==> config.mk <==
export PLATFORM = asap7
export DESIGN_NAME = mem_arb_2x1
export DESIGN_NICKNAME = d
export VERILOG_FILES = /design/src/rtl/mem_arb_2x1.sv
export SDC_FILE = /design/constraint.sdc
export NUM_CORES = 1
export LEC_CHECK = 0
export BUFFER_PORTS_ARGS = -buffer_cell BUFx2_ASAP7_75t_R
export CORE_MARGIN = 1
export CORE_UTILIZATION = 55
export CORNER = BC
export DETAILED_ROUTE_END_ITERATION = 8
export GPL_ROUTABILITY_DRIVEN = 0
export PLACE_DENSITY = 0.91
export SLEW_MARGIN = 20
export SYNTH_ARGS = -nofsm -noshare
export SYNTH_HDL_FRONTEND = slang
export SYNTH_SLANG_ARGS = --single-unit
==> constraint.sdc <==
# times in ps, capacitances in fF
create_clock -name clk -period 270 [get_ports clk]
set_input_delay 27 -clock clk [delete_from_list [all_inputs] [get_ports clk]]
set_output_delay 27 -clock clk [all_outputs]
set_load 3 [all_outputs]
==> src/rtl/mem_arb_2x1.sv <==
// mem_arb_2x1: shares one sram-like slave port between two masters, one outstanding transaction.
module mem_arb_2x1 #(
  parameter int ADDR_W  = 64,
  parameter int DATA_W  = 64,
  parameter int RR_MODE = 0
) (
  input  logic                clk,
  input  logic                resetn,
  input  logic                m0_req,
  input  logic [DATA_W/8-1:0] m0_we,
  input  logic [ADDR_W-1:0]   m0_addr,
  input  logic [DATA_W-1:0]   m0_wdata,
  output logic                m0_gnt,
  output logic                m0_rvalid,
  output logic [DATA_W-1:0]   m0_rdata,
  input  logic                m1_req,
  input  logic [DATA_W/8-1:0] m1_we,
  input  logic [ADDR_W-1:0]   m1_addr,
  input  logic [DATA_W-1:0]   m1_wdata,
  output logic                m1_gnt,
  output logic                m1_rvalid,
  output logic [DATA_W-1:0]   m1_rdata,
  output logic                s_req,
  output logic [DATA_W/8-1:0] s_we,
  output logic [ADDR_W-1:0]   s_addr,
  output logic [DATA_W-1:0]   s_wdata,
  input  logic                s_addr_ok,
  input  logic                s_data_ok,
  input  logic [DATA_W-1:0]   s_rdata
);
  typedef enum logic [1:0] {IDLE, REQ, RESP} state_t;
  state_t              state;
  logic                owner, last_owner, win, arb, any;
  logic [DATA_W/8-1:0] we_q;
  logic [ADDR_W-1:0]   addr_q;
  logic [DATA_W-1:0]   wdata_q, rdata0_q, rdata1_q;
  always_comb begin
    any = m0_req || m1_req;
    arb = (state == IDLE) || (state == RESP && s_data_ok);
    win = (m0_req && m1_req) ? ((RR_MODE != 0) ? ~last_owner : 1'b1) : m1_req;
  end
  assign s_req   = state == REQ;
  assign s_we    = we_q;
  assign s_addr  = addr_q;
  assign s_wdata = wdata_q;
  // handshake pulses are suppressed while reset is asserted so an abandoned transaction never completes
  assign m0_gnt    = resetn && state == REQ && s_addr_ok && !owner;
  assign m1_gnt    = resetn && state == REQ && s_addr_ok && owner;
  assign m0_rvalid = resetn && state == RESP && s_data_ok && !owner;
  assign m1_rvalid = resetn && state == RESP && s_data_ok && owner;
  assign m0_rdata  = m0_rvalid ? s_rdata : rdata0_q;
  assign m1_rdata  = m1_rvalid ? s_rdata : rdata1_q;
  always_ff @(posedge clk) begin
    if (!resetn) begin
      state      <= IDLE;
      owner      <= 1'b0;
      last_owner <= 1'b1;
      we_q       <= '0;
      addr_q     <= '0;
      wdata_q    <= '0;
      rdata0_q   <= '0;
      rdata1_q   <= '0;
    end else begin
      if (m0_rvalid) rdata0_q <= s_rdata;
      if (m1_rvalid) rdata1_q <= s_rdata;
      if (state == REQ && s_addr_ok) state <= RESP;
      if (arb) begin
        state <= any ? REQ : IDLE;
        if (any) begin
          owner      <= win;
          last_owner <= win;
          we_q       <= win ? m1_we : m0_we;
          addr_q     <= win ? m1_addr : m0_addr;
          wdata_q    <= win ? m1_wdata : m0_wdata;
        end
      end
    end
  end
endmodule
# [After elaboration in Yosys (flattened, before gate mapping)]
# Index checks and enable logic that the tools add are counted.
[word_totals] register_bits=267 in_bits=342 out_inout_bits=269 elab_cells=35
[classes] n_eq_ne=2 mux=9 reduce_logical=17
[op_table] op="$mux 64" n=4
[op_table] op="$logic_and 1x1->1" n=11
[op_table] op="$mux 8" n=1
[op_table] op="$mux 2" n=2
[op_table] op="$eq 2x1->1 const B" n=1
[op_table] op="$eq 2x2->1 const B" n=1
[op_table] op="$logic_not 2->1" n=1
[op_table] op="$logic_or 1x1->1" n=2
[op_table] op="$mux 1" n=2
[op_table] op="$reduce_and 2->1" n=1
[op_table] op="$reduce_bool 2->1" n=1
[op_table] op="$logic_not 1->1" n=1

# [Longest topological paths before layout]
# Gate-level depths: netlist of the first run.
[logic_depth] ltp_word=5 depth_mapped=7

# [Worst setup path after synthesis of the first run]
# OpenSTA, ideal clock, no wires.
[synth_path] path_type="flip-flop to output port" start="register state[0]" end="output port m1_rdata[10]" arrival_time_ps=165.9 required_time_ps=243.0 path_slack_ps=77.1 stages_incl_launch_ff=8 path_buffers=4 path_cell_list="DFFHQNx1 BUFx4f AND3x1 BUFx3 AND3x4 BUFx6f BUFx4f OA21x2"
[synth_via] elab_chain_cells=5
[synth_lines] item="from (decl)" line_no="32" text="state_t state;"
[synth_lines] item="from (signal assigned)" line_no="68" text="state <= any ? REQ : IDLE;"
[synth_lines] item="$eq 2x2->1" line_no="50" text="assign m1_rvalid = resetn && state == RESP && s_data_ok && owner;"
[synth_lines] item="$logic_and 1x1->1 (3 in a row)" line_no="50"
[synth_lines] item="$mux 64"
[synth_lines] item="to (decl)" line_no="22" text="output logic [DATA_W-1:0] m1_rdata,"
# No other way between the ends.

# [Worst setup path in the final report of the first run]
[layout_path] start="register state[1]" end="output port m1_rdata[15]"
# The elaborated chain is that of the path after synthesis.

==> results.sh, run 1 <==
export IMPL_worstPathCellList="BUFx6f -> BUFx12f -> OR4x1 -> OA21x2 -> BUFx2"
export IMPL_first_iter_violations=744
export IMPL_maxCapViolations=0
export IMPL_powerDensity_nw_per_um2=13820
export IMPL_start_kind="flop"
export IMPL_ys_seq_area_share_pct=37.75
export IMPL_m2_length_mm=2.367
export IMPL_slew_headroom_pct=41.45
export IMPL_p_leak_uw=0.2141
export IMPL_worst_slew_pin_slew_ps=187.3
export IMPL_synth_area_per_cell_um2=0.1208
export IMPL_root_buffer="BUFx4"
export IMPL_clk_pin_slew_worst_paths_ps=13
export IMPL_ant_nets=0
export IMPL_grt_max_degree=108
export IMPL_startpoint="state[1]"
export IMPL_critPathCaptureType="output pin"
export IMPL_drcViolationCount=0
export IMPL_crit_path_top_delay_cell="OR4x1"
export IMPL_grt_usage_pct=19.78
export IMPL_yosys_warnings=1
export IMPL_rows=71
export IMPL_synth_fa_ha_area_share_pct=0
export IMPL_io_pins=611
export IMPL_via_per_inst=7.991
export IMPL_cts_buffers=30
export IMPL_nets=3419
export IMPL_h_tree_depth=1
export IMPL_critPathMaxStageDelay_ps=42
export IMPL_antenna_cells=0
export IMPL_finalSetupTns_ps=-788.1
export IMPL_multi_input_area_um2=97.98
export IMPL_cts_tree="built"
export IMPL_arrival_ps=258
export IMPL_area_growth_pct=57.63
export IMPL_synth_compound_area_share_pct=31.99
export IMPL_synth_comb_area_leader="compound AO/OA/AOI/OAI gates"
export IMPL_required_ps=243
export IMPL_regArea_um2=77.89
export IMPL_dpl_instance_area_um2=245.9
export IMPL_die_w_um=21.36
export IMPL_fmax_mhz=3507
export IMPL_drive_gt1_share_pct=61.27
export IMPL_period_share_pct=105.6
export IMPL_synth_xor_area_share_pct=0
export IMPL_die_area_um2=456.4
export IMPL_routed_wl_mm=10.30
export IMPL_syn_inst=1707
export IMPL_place_hpwl_mm=4.393
export IMPL_violations="negative setup slack"
export IMPL_ir_drop_v=0.006752
export IMPL_final_cell_mix="1349 x BUFx2, 401 x INVx1, 265 x DFFHQNx1, 201 x OA211x2, 137 x NAND2x1"
export IMPL_dieHeight_um=21.36
export IMPL_grt_pass1_vias=20961
export IMPL_fillers=911
export IMPL_finalCriticalPeriod_ps=285.1
export IMPL_fin_area_um2=325.1
export IMPL_setup_ws_ps=-15.15
export IMPL_r2r_start="state[0]"
export IMPL_first_pass_iters=5
export IMPL_port_buffers=610
export IMPL_clock_sinks=267
export IMPL_final_common_cell="BUFx2"
export IMPL_wl_m4_mm=2.060
export IMPL_vias=25915
export IMPL_rsz0062_at_grt="true"
export IMPL_setup_viol=122
export IMPL_cts_buffer_depth=3
export IMPL_synthSimpleGateAreaFrac_pct=15.30
export IMPL_yosys_cell_types_count=21
export IMPL_holdCritPathClass="primary input to flop"
export IMPL_ys_ff_latch=267
export IMPL_hp_start="s_rdata[38]"
export IMPL_status="finished, violations left"
export IMPL_criticalPathCategory="flop to output pin"
export IMPL_overflow=0
export IMPL_clk_latency_ps=76
export IMPL_fin_skew_ps=5.291
export IMPL_drv_slew=0
export IMPL_hold_violations=0
export IMPL_coreArea_um2=370.6
export IMPL_syn_area_um2=206.2
export IMPL_syn_nets=2049
export IMPL_grt_pass1_wl_mm=11.45
export IMPL_critical_path_max_fanout=46
export IMPL_start_util_pct=55.65
export IMPL_drt_wirelength_per_cell_um=3.176
export IMPL_wl_m3_mm=4.853
[layout make-up]
type                       count  area share (%)
timing repair buffer        1498           36.43
inverter                     405           5.481
tap                          142           1.274
clock inverter                 1         0.03140
clock buffer                  55           2.682
sequential                   267           23.96
multi-input combinational    875           30.14
[cell usage after synthesis]
cell type	count	area share, %
INVx1	405	8.6
DFFHQNx1	267	38
OA211x2	201	11
NAND2x1	137	5.8
AOI211x1	136	12
AO21x1	129	5.5
BUFx2	129	4.6
AND2x2	67	2.8
OA21x2	66	3.3
OR4x1	65	3.2
AND4x1	64	3.2
BUFx3	13	0.55
BUFx6f	13	0.92
BUFx4f	6	0.34
AOI21x1	3	0.17
AND3x1	1	0.042
AND3x4	1	0.099
NAND3x1	1	0.078
OA221x2	1	0.11
OAI21x1	1	0.057
OR3x1	1	0.042
[registers in the layout, indices dropped and copies added (netlist names)]
name and count:
rdata0_q 64, rdata1_q 64, s_addr 64, s_wdata 64, s_we 8, state 2, owner 1
[worst max-delay path, delay by kind of cell, from the launching register on]
| kind | cells | cell delay (ps) |
|---|---|---|
| simple gates | 1 | 42 |
| buf+inv | 3 | 52 |
| compound gates | 1 | 16 |
| flops | 1 | 41 |
[kinds of logic after synthesis]
group / after synthesis
buf+inv: 566
compound gates: 537
simple gates: 337
flops: 267
[worst paths after layout]
check                       to  slack, ps  cells after the start
setup / recovery  m1_rdata[15]        -15                      5
hold / removal    rdata1_q[38]          3                      4
setup reg to reg   s_wdata[14]       -0.7                      7
hold reg to reg   rdata1_q[12]         52                      2
[metrics by stage]
stage	setup WS, ps	utilization [%]	hold WS [ps]	total power, uW	instances
global placement	43.11	66.35	40.15	2597	2336
floorplan	77.12	-	36.50	2319	1707
global route	-15.55	87.71	0.08119	4519	3243
finish	-15.15	87.71	3.122	4493	3243
detailed placement	39.97	66.35	40.02	2606	2336
CTS	-3.591	79.10	-22.97	4151	2888
[layer usage]
metal	global-route usage, %	up-vias	part of all wire (%)
M7	0.1728	-	0.29
M6	0.6178	10	0.34
M5	8.933	37	9.3
M4	10.69	962	20
M3	40.18	4000	47
M2	36.79	12450	23
M1	-	8456	-
[timing repair]
item / in CTS / in global routing
cloned: 6 / 12
setup endpoints to repair: 131 / 126
hold buffers: 482 / 330
pin swaps: 3 / 44
gates resized for setup: 56 / 150
endpoints found under the hold margin: 267 / 122
setup buffers: 8 / 13
[power by group]
part | leakage [uW] | switching (uW) | internal (uW)
registers | 0.0435 | 88.1 | 1630
clock network | 0.00757 | 602 | 818
logic | 0.163 | 682 | 670
total | 0.214 | 1370 | 3120
Note: power is estimated with default switching activity, not from simulation.
==> run 2, diff against run 1 <==
--- a/config.mk
+++ b/config.mk
@@ -5,7 +5,7 @@
 export SDC_FILE = /design/constraint.sdc
 export NUM_CORES = 1
 export LEC_CHECK = 0
-export BUFFER_PORTS_ARGS = -buffer_cell BUFx2_ASAP7_75t_R
+export BUFFER_PORTS_ARGS = -buffer_cell BUFx3_ASAP7_75t_R
 export CORE_MARGIN = 1
 export CORE_UTILIZATION = 55
 export CORNER = BC
==> run 2 against run 1 <==
Compared with the run above: the run ends with negative hold slack, negative setup slack unresolved; sequential share of layout area down 0.23 points; count of clock-buffer cells in the layout down 6; total power down 3.8%; cell count up 0.28%; routed wire length down 3.0%.
==> results.sh, run 2 (synthesized netlist as in run 1, its figures left out) <==
export IMPL_path_buf_inv=2
export IMPL_finalCriticalPeriod_ps=300.1
export IMPL_die_w_um=21.36
export IMPL_fin_area_um2=328.3
export IMPL_first_iter_violations=790
export IMPL_worst_slew_pin_slew_ps=195.3
export IMPL_ant_nets=0
export IMPL_start_kind="flop"
export IMPL_grt_usage_pct=20.16
export IMPL_hold_slack_ps=-0.5343
export IMPL_io_pins=611
export IMPL_place_hpwl_mm=4.526
export IMPL_dp_slack_ps=51.08
export IMPL_crit_path_top_delay_cell="OR4x1"
export IMPL_criticalPathCategory="flop to output pin"
export IMPL_root_buffer="BUFx4"
export IMPL_holdCritPathClass="primary input to flop"
export IMPL_first_pass_iters=6
export IMPL_violations="negative hold slack, negative setup slack"
export IMPL_via_per_inst=7.900
export IMPL_slew_headroom_pct=38.96
export IMPL_clock_sinks=267
export IMPL_worstPathCellList="BUFx16f -> OR4x1 -> OA21x2 -> BUFx3"
export IMPL_port_buffers=610
export IMPL_h_tree_depth=1
export IMPL_drt_wirelength_per_cell_um=3.071
export IMPL_p_leak_uw=0.2189
export IMPL_setup_viol=117
export IMPL_overflow=0
export IMPL_hold_violations=1
export IMPL_grt_pass1_vias=20634
export IMPL_drcViolationCount=0
export IMPL_rows=71
export IMPL_ir_drop_v=0.005262
export IMPL_required_ps=243
export IMPL_critical_path_max_fanout=94
export IMPL_clk_latency_ps=76
export IMPL_status="finished, violations left"
export IMPL_grt_pass1_wl_mm=11.65
export IMPL_rsz0062_at_grt="true"
export IMPL_cts_buffers=30
export IMPL_routed_wl_mm=9.988
export IMPL_dieHeight_um=21.36
export IMPL_fmax_mhz=3333
export IMPL_area_growth_pct=59.20
export IMPL_start_util_pct=55.65
export IMPL_drive_gt1_share_pct=61.35
export IMPL_period_share_pct=111.1
export IMPL_die_area_um2=456.4
export IMPL_dpl_instance_area_um2=255.7
export IMPL_vias=25691
export IMPL_cts_tree="built"
export IMPL_final_common_cell="BUFx2"
export IMPL_drv_slew=0
export IMPL_cts_buffer_depth=3
export IMPL_clk_pin_slew_worst_paths_ps=15
export IMPL_fin_skew_ps=3.912
export IMPL_critPathCaptureType="output pin"
export IMPL_crit_family="simple AND/OR/NAND/NOR gates"
export IMPL_final_cell_mix="852 x BUFx2, 623 x BUFx3, 402 x INVx1, 264 x DFFHQNx1, 201 x OA211x2"
export IMPL_antenna_cells=0
export IMPL_nets=3434
export IMPL_maxCapViolations=0
export IMPL_critPathMaxStageDelay_ps=50
export IMPL_grt_max_degree=129
export IMPL_setup_ws_ps=-30.07
export IMPL_finalSetupTns_ps=-1696
export IMPL_powerDensity_nw_per_um2=13170
export IMPL_coreArea_um2=370.6
export IMPL_arrival_ps=273
[run 2: cell count changes in the layout (fill, tap and decap cells not counted), sizes merged]
| cell | previous run | this run |
|---|---|---|
| BUF | 1553 | 1562 |
[run 2: per-layer routing]
metal	vias up	share of wire [%]	GRT usage, %	wire length (um)
M7	-	0.050	0	5
M6	6	0.32	0.6864	32
M5	48	9.6	8.738	961
M4	927	19	9.858	1900
M3	3752	47	40.79	4683
M2	12477	24	39.05	2405
M1	8481	-	-	-
[run 2: final cells by class]
cell class | count | area, um^2
inverters | 405 | 17.80
flip-flops and latches | 267 | 77.90
clock buffers | 49 | 6.867
multi-input cells | 875 | 97.74
clock inverters | 1 | 0.07290
repair buffers | 1513 | 123.8
fillers | 928 | 42.30
well taps | 142 | 4.141
[run 2: through the flow]
stage                     cells  total power (uW)  util, %
after global placement     2344              2681    69.01
after global routing       3252              4358    88.59
after floorplan            1707              2319        -
after CTS                  2880              3983    80.68
final                      3252              4324    88.59
after detailed placement   2344              2690    69.01
[run 2: power breakdown]
part / switching (uW) / internal, uW
Combinational: 687 / 728
Clock: 570 / 616
Sequential: 88.8 / 1630
[run 2: timing repair]
item / CTS / global route
resized for setup: 24 / 39
hold endpoints to repair: 267 / 110
setup endpoints to repair: 129 / 124
cloned: 1 / 5
setup buffers: 3 / 7
hold buffers: 482 / 360
pin swaps: 2 / 20
[run 2: final timing paths]
path         depth (start not counted)  slack, ps            to         start
max                                  4        -30  m1_rdata[43]         owner
min                                  4       -0.5  rdata1_q[56]   s_rdata[56]
max reg2reg                          7          5       s_we[5]      state[1]
min reg2reg                          2         52  rdata1_q[19]  rdata1_q[19]
[run 2: worst reg2reg max path, stage delays in order, from the launching register on]
cell,delay (ps)
DFFHQNx2,50
BUFx3,23
OA221x2,45
BUFx6f,32
OA211x2,58
BUFx2,17
AOI211x1,13
BUFx2,19
==> run 3, diff against run 2 <==
--- a/config.mk
+++ b/config.mk
@@ -6,12 +6,11 @@
 export NUM_CORES = 1
 export LEC_CHECK = 0
 export BUFFER_PORTS_ARGS = -buffer_cell BUFx3_ASAP7_75t_R
-export CORE_MARGIN = 1
-export CORE_UTILIZATION = 55
+export CORE_UTILIZATION = 51
 export CORNER = BC
 export DETAILED_ROUTE_END_ITERATION = 8
 export GPL_ROUTABILITY_DRIVEN = 0
-export PLACE_DENSITY = 0.91
+export PLACE_DENSITY = 0.85
 export SLEW_MARGIN = 20
 export SYNTH_ARGS = -nofsm -noshare
 export SYNTH_HDL_FRONTEND = slang
==> constraint.sdc (replaced) <==
# times in ps, capacitances in fF
create_clock -name clk -period 330 [get_ports clk]
set_input_delay 33 -clock clk [delete_from_list [all_inputs] [get_ports clk]]
set_output_delay 33 -clock clk [all_outputs]
set_load 3 [all_outputs]
==> run 3 against run 2 <==
Compared with the run above: the run ends with negative setup slack unresolved; count of clock-buffer cells in the layout increased by 4; sequential cell count unchanged; sequential power decreased by 19%; register-to-register slack improved by 26 ps; total power decreased by 17%; via count decreased by 11%; largest power group unchanged.
==> results.sh, run 3 (synthesized netlist as in run 1, its figures left out) <==
export IMPL_status="finished, violations left"
export IMPL_violations="negative setup slack"
export IMPL_ant_nets=0
export IMPL_startpoint="owner"
export IMPL_hold_violations=0
export IMPL_holdCritPathClass="primary input to flop"
export IMPL_coreArea_um2=400.3
export IMPL_via_per_inst=7.406
export IMPL_power_frac_seq_pct=39.0
export IMPL_antenna_cells=0
export IMPL_io_pins=611
export IMPL_grt_pass1_vias=19855
export IMPL_area_growth_pct=51.72
export IMPL_drv_slew=0
export IMPL_h_tree_depth=1
export IMPL_fmax_mhz=2734
export IMPL_routed_wl_mm=8.411
export IMPL_slew_headroom_pct=10.13
export IMPL_dieHeight_um=22.11
export IMPL_place_hpwl_mm=4.391
export IMPL_overflow=0
export IMPL_final_common_cell="BUFx2"
export IMPL_holdPathEnd="rdata0_q[18]"
export IMPL_p_leak_uw=0.2030
export IMPL_wl_m3_mm=3.974
export IMPL_drcViolationCount=0
export IMPL_hp_start="s_rdata[18]"
export IMPL_m2_length_mm=2.251
export IMPL_r2r_end="s_we[5]"
export IMPL_clk_latency_ps=77
export IMPL_arrival_ps=333
export IMPL_criticalPathCategory="flop to output pin"
export IMPL_min_path_cells=5
export IMPL_die_area_um2=488.8
export IMPL_wl_m4_mm=1.507
export IMPL_worst_slew_pin_slew_ps=287.6
export IMPL_die_w_um=22.11
export IMPL_nets=3246
export IMPL_p_comb_share_pct=30.2
export IMPL_first_iter_violations=584
export IMPL_grt_pass1_wl_mm=10.80
export IMPL_powerDensity_nw_per_um2=11490
export IMPL_p_switching_uw=1061
export IMPL_fillers=1277
export IMPL_setup_viol=96
export IMPL_clock_sinks=267
export IMPL_cts_buffer_depth=3
export IMPL_start_kind="flop"
export IMPL_cts_buffers=30
export IMPL_finish_utilization_pct=78.17
export IMPL_internal_power_uw=2535
export IMPL_r2r_setup_slack_ps=31
export IMPL_cts_tree="built"
export IMPL_ir_drop_v=0.005138
export IMPL_finalCriticalPeriod_ps=365.7
export IMPL_drt_wirelength_per_cell_um=2.735
export IMPL_clk_pin_slew_worst_paths_ps=13
export IMPL_port_buffers=610
export IMPL_p_clk_share_pct=30.8
export IMPL_dp_slack_ps=78.69
export IMPL_rows=74
export IMPL_required_ps=297
export IMPL_first_pass_iters=4
export IMPL_p_sw_share_pct=29.50
export IMPL_drive_gt1_share_pct=58.87
export IMPL_setup_ws_ps=-35.74
export IMPL_vias=22774
export IMPL_r2r_start="state[1]"
export IMPL_reg2regPathDepth=7
export IMPL_root_buffer="BUFx4"
export IMPL_maxCapViolations=0
export IMPL_grt_max_degree=131
export IMPL_critical_path_max_fanout=129
export IMPL_start_util_pct=51.52
export IMPL_critPathCaptureType="output pin"
export IMPL_fin_skew_ps=5.020
export IMPL_period_share_pct=110.8
export IMPL_grt_usage_pct=17.40
export IMPL_final_cell_mix="684 x BUFx2, 632 x BUFx3, 403 x INVx1, 264 x DFFHQNx1, 201 x OA211x2"
run 3: changes by cell type in the layout (fill, tap and decap cells not counted), sizes merged:
cell,previous run,this run
BUF,1562,1379
AND3,3,2
INV,406,407
run 3: stage by stage:
step | setup TNS (ps) | power [uW] | instances | area [um^2] | hold slack (ps)
finish | -1554 | 3596 | 3075 | 312.9 | 4.899
global route | -242.5 | 3649 | 3075 | 312.9 | -0.06822
CTS | 0 | 3424 | 2869 | 297.6 | -19.44
detailed placement | 0 | 2194 | 2335 | 254.2 | 40.00
global placement | 0 | 2189 | 2335 | 254.2 | 40.19
floorplan | 0 | 1897 | 1707 | 206.2 | 39.04
run 3: power by group through the flow:
| stage | registers (uW) | clock network [uW] | logic [uW] |
|---|---|---|---|
| floorplan | 1420 | 0 | 478 |
| global placement | 1430 | 0 | 762 |
| detailed placement | 1430 | 0 | 767 |
| CTS | 1390 | 1090 | 939 |
| global route | 1400 | 1140 | 1110 |
| finish | 1400 | 1110 | 1090 |
run 3: what timing repair did:
item                                    CTS  global route
setup buffers                             0             5
pin swaps                                 0            12
gates resized for setup                   1             8
endpoints found under the setup margin   12            65
gates cloned                              0             0
hold endpoints to repair                267            52
hold buffers                            479           201
run 3: layout make-up:
cell class                 count  area [um^2]  share of cell area, %
timing repair buffer        1326        106.9                  34.17
multi-input combinational    874        97.53                  31.17
sequential                   267        77.90                  24.90
inverter                     405        17.76                  5.676
clock buffer                  53        8.296                  2.651
tap                          148        4.316                  1.379
clock inverter                 2       0.1895                0.06058
run 3: worst max path at each step:
stage / end / slack, ps / cells past startpoint
floorplan: m1_rdata[10] / 131 / 7
global placement: m0_rdata[44] / 82 / 7
detailed placement: m0_rdata[44] / 79 / 7
CTS: m0_rdata[44] / 1 / 7
global route: m1_rdata[62] / -12 / 4
finish: m1_rdata[55] / -36 / 4
run 3: worst max-delay path, cell delays in order (launching register included):
cell and delay [ps]:
DFFHQNx2 44, BUFx6f 26, OR4x1 66, OA21x2 17, BUFx3 15
run 3: per-layer routing:
layer	share of wire, %	track usage (%)	up-vias
M7	0.18	0.1972	-
M5	7.7	5.759	22
M1	-	-	8108
M3	47	35.57	2700
M6	0.20	0.1799	14
M2	27	33.70	11335
M4	18	9.904	595
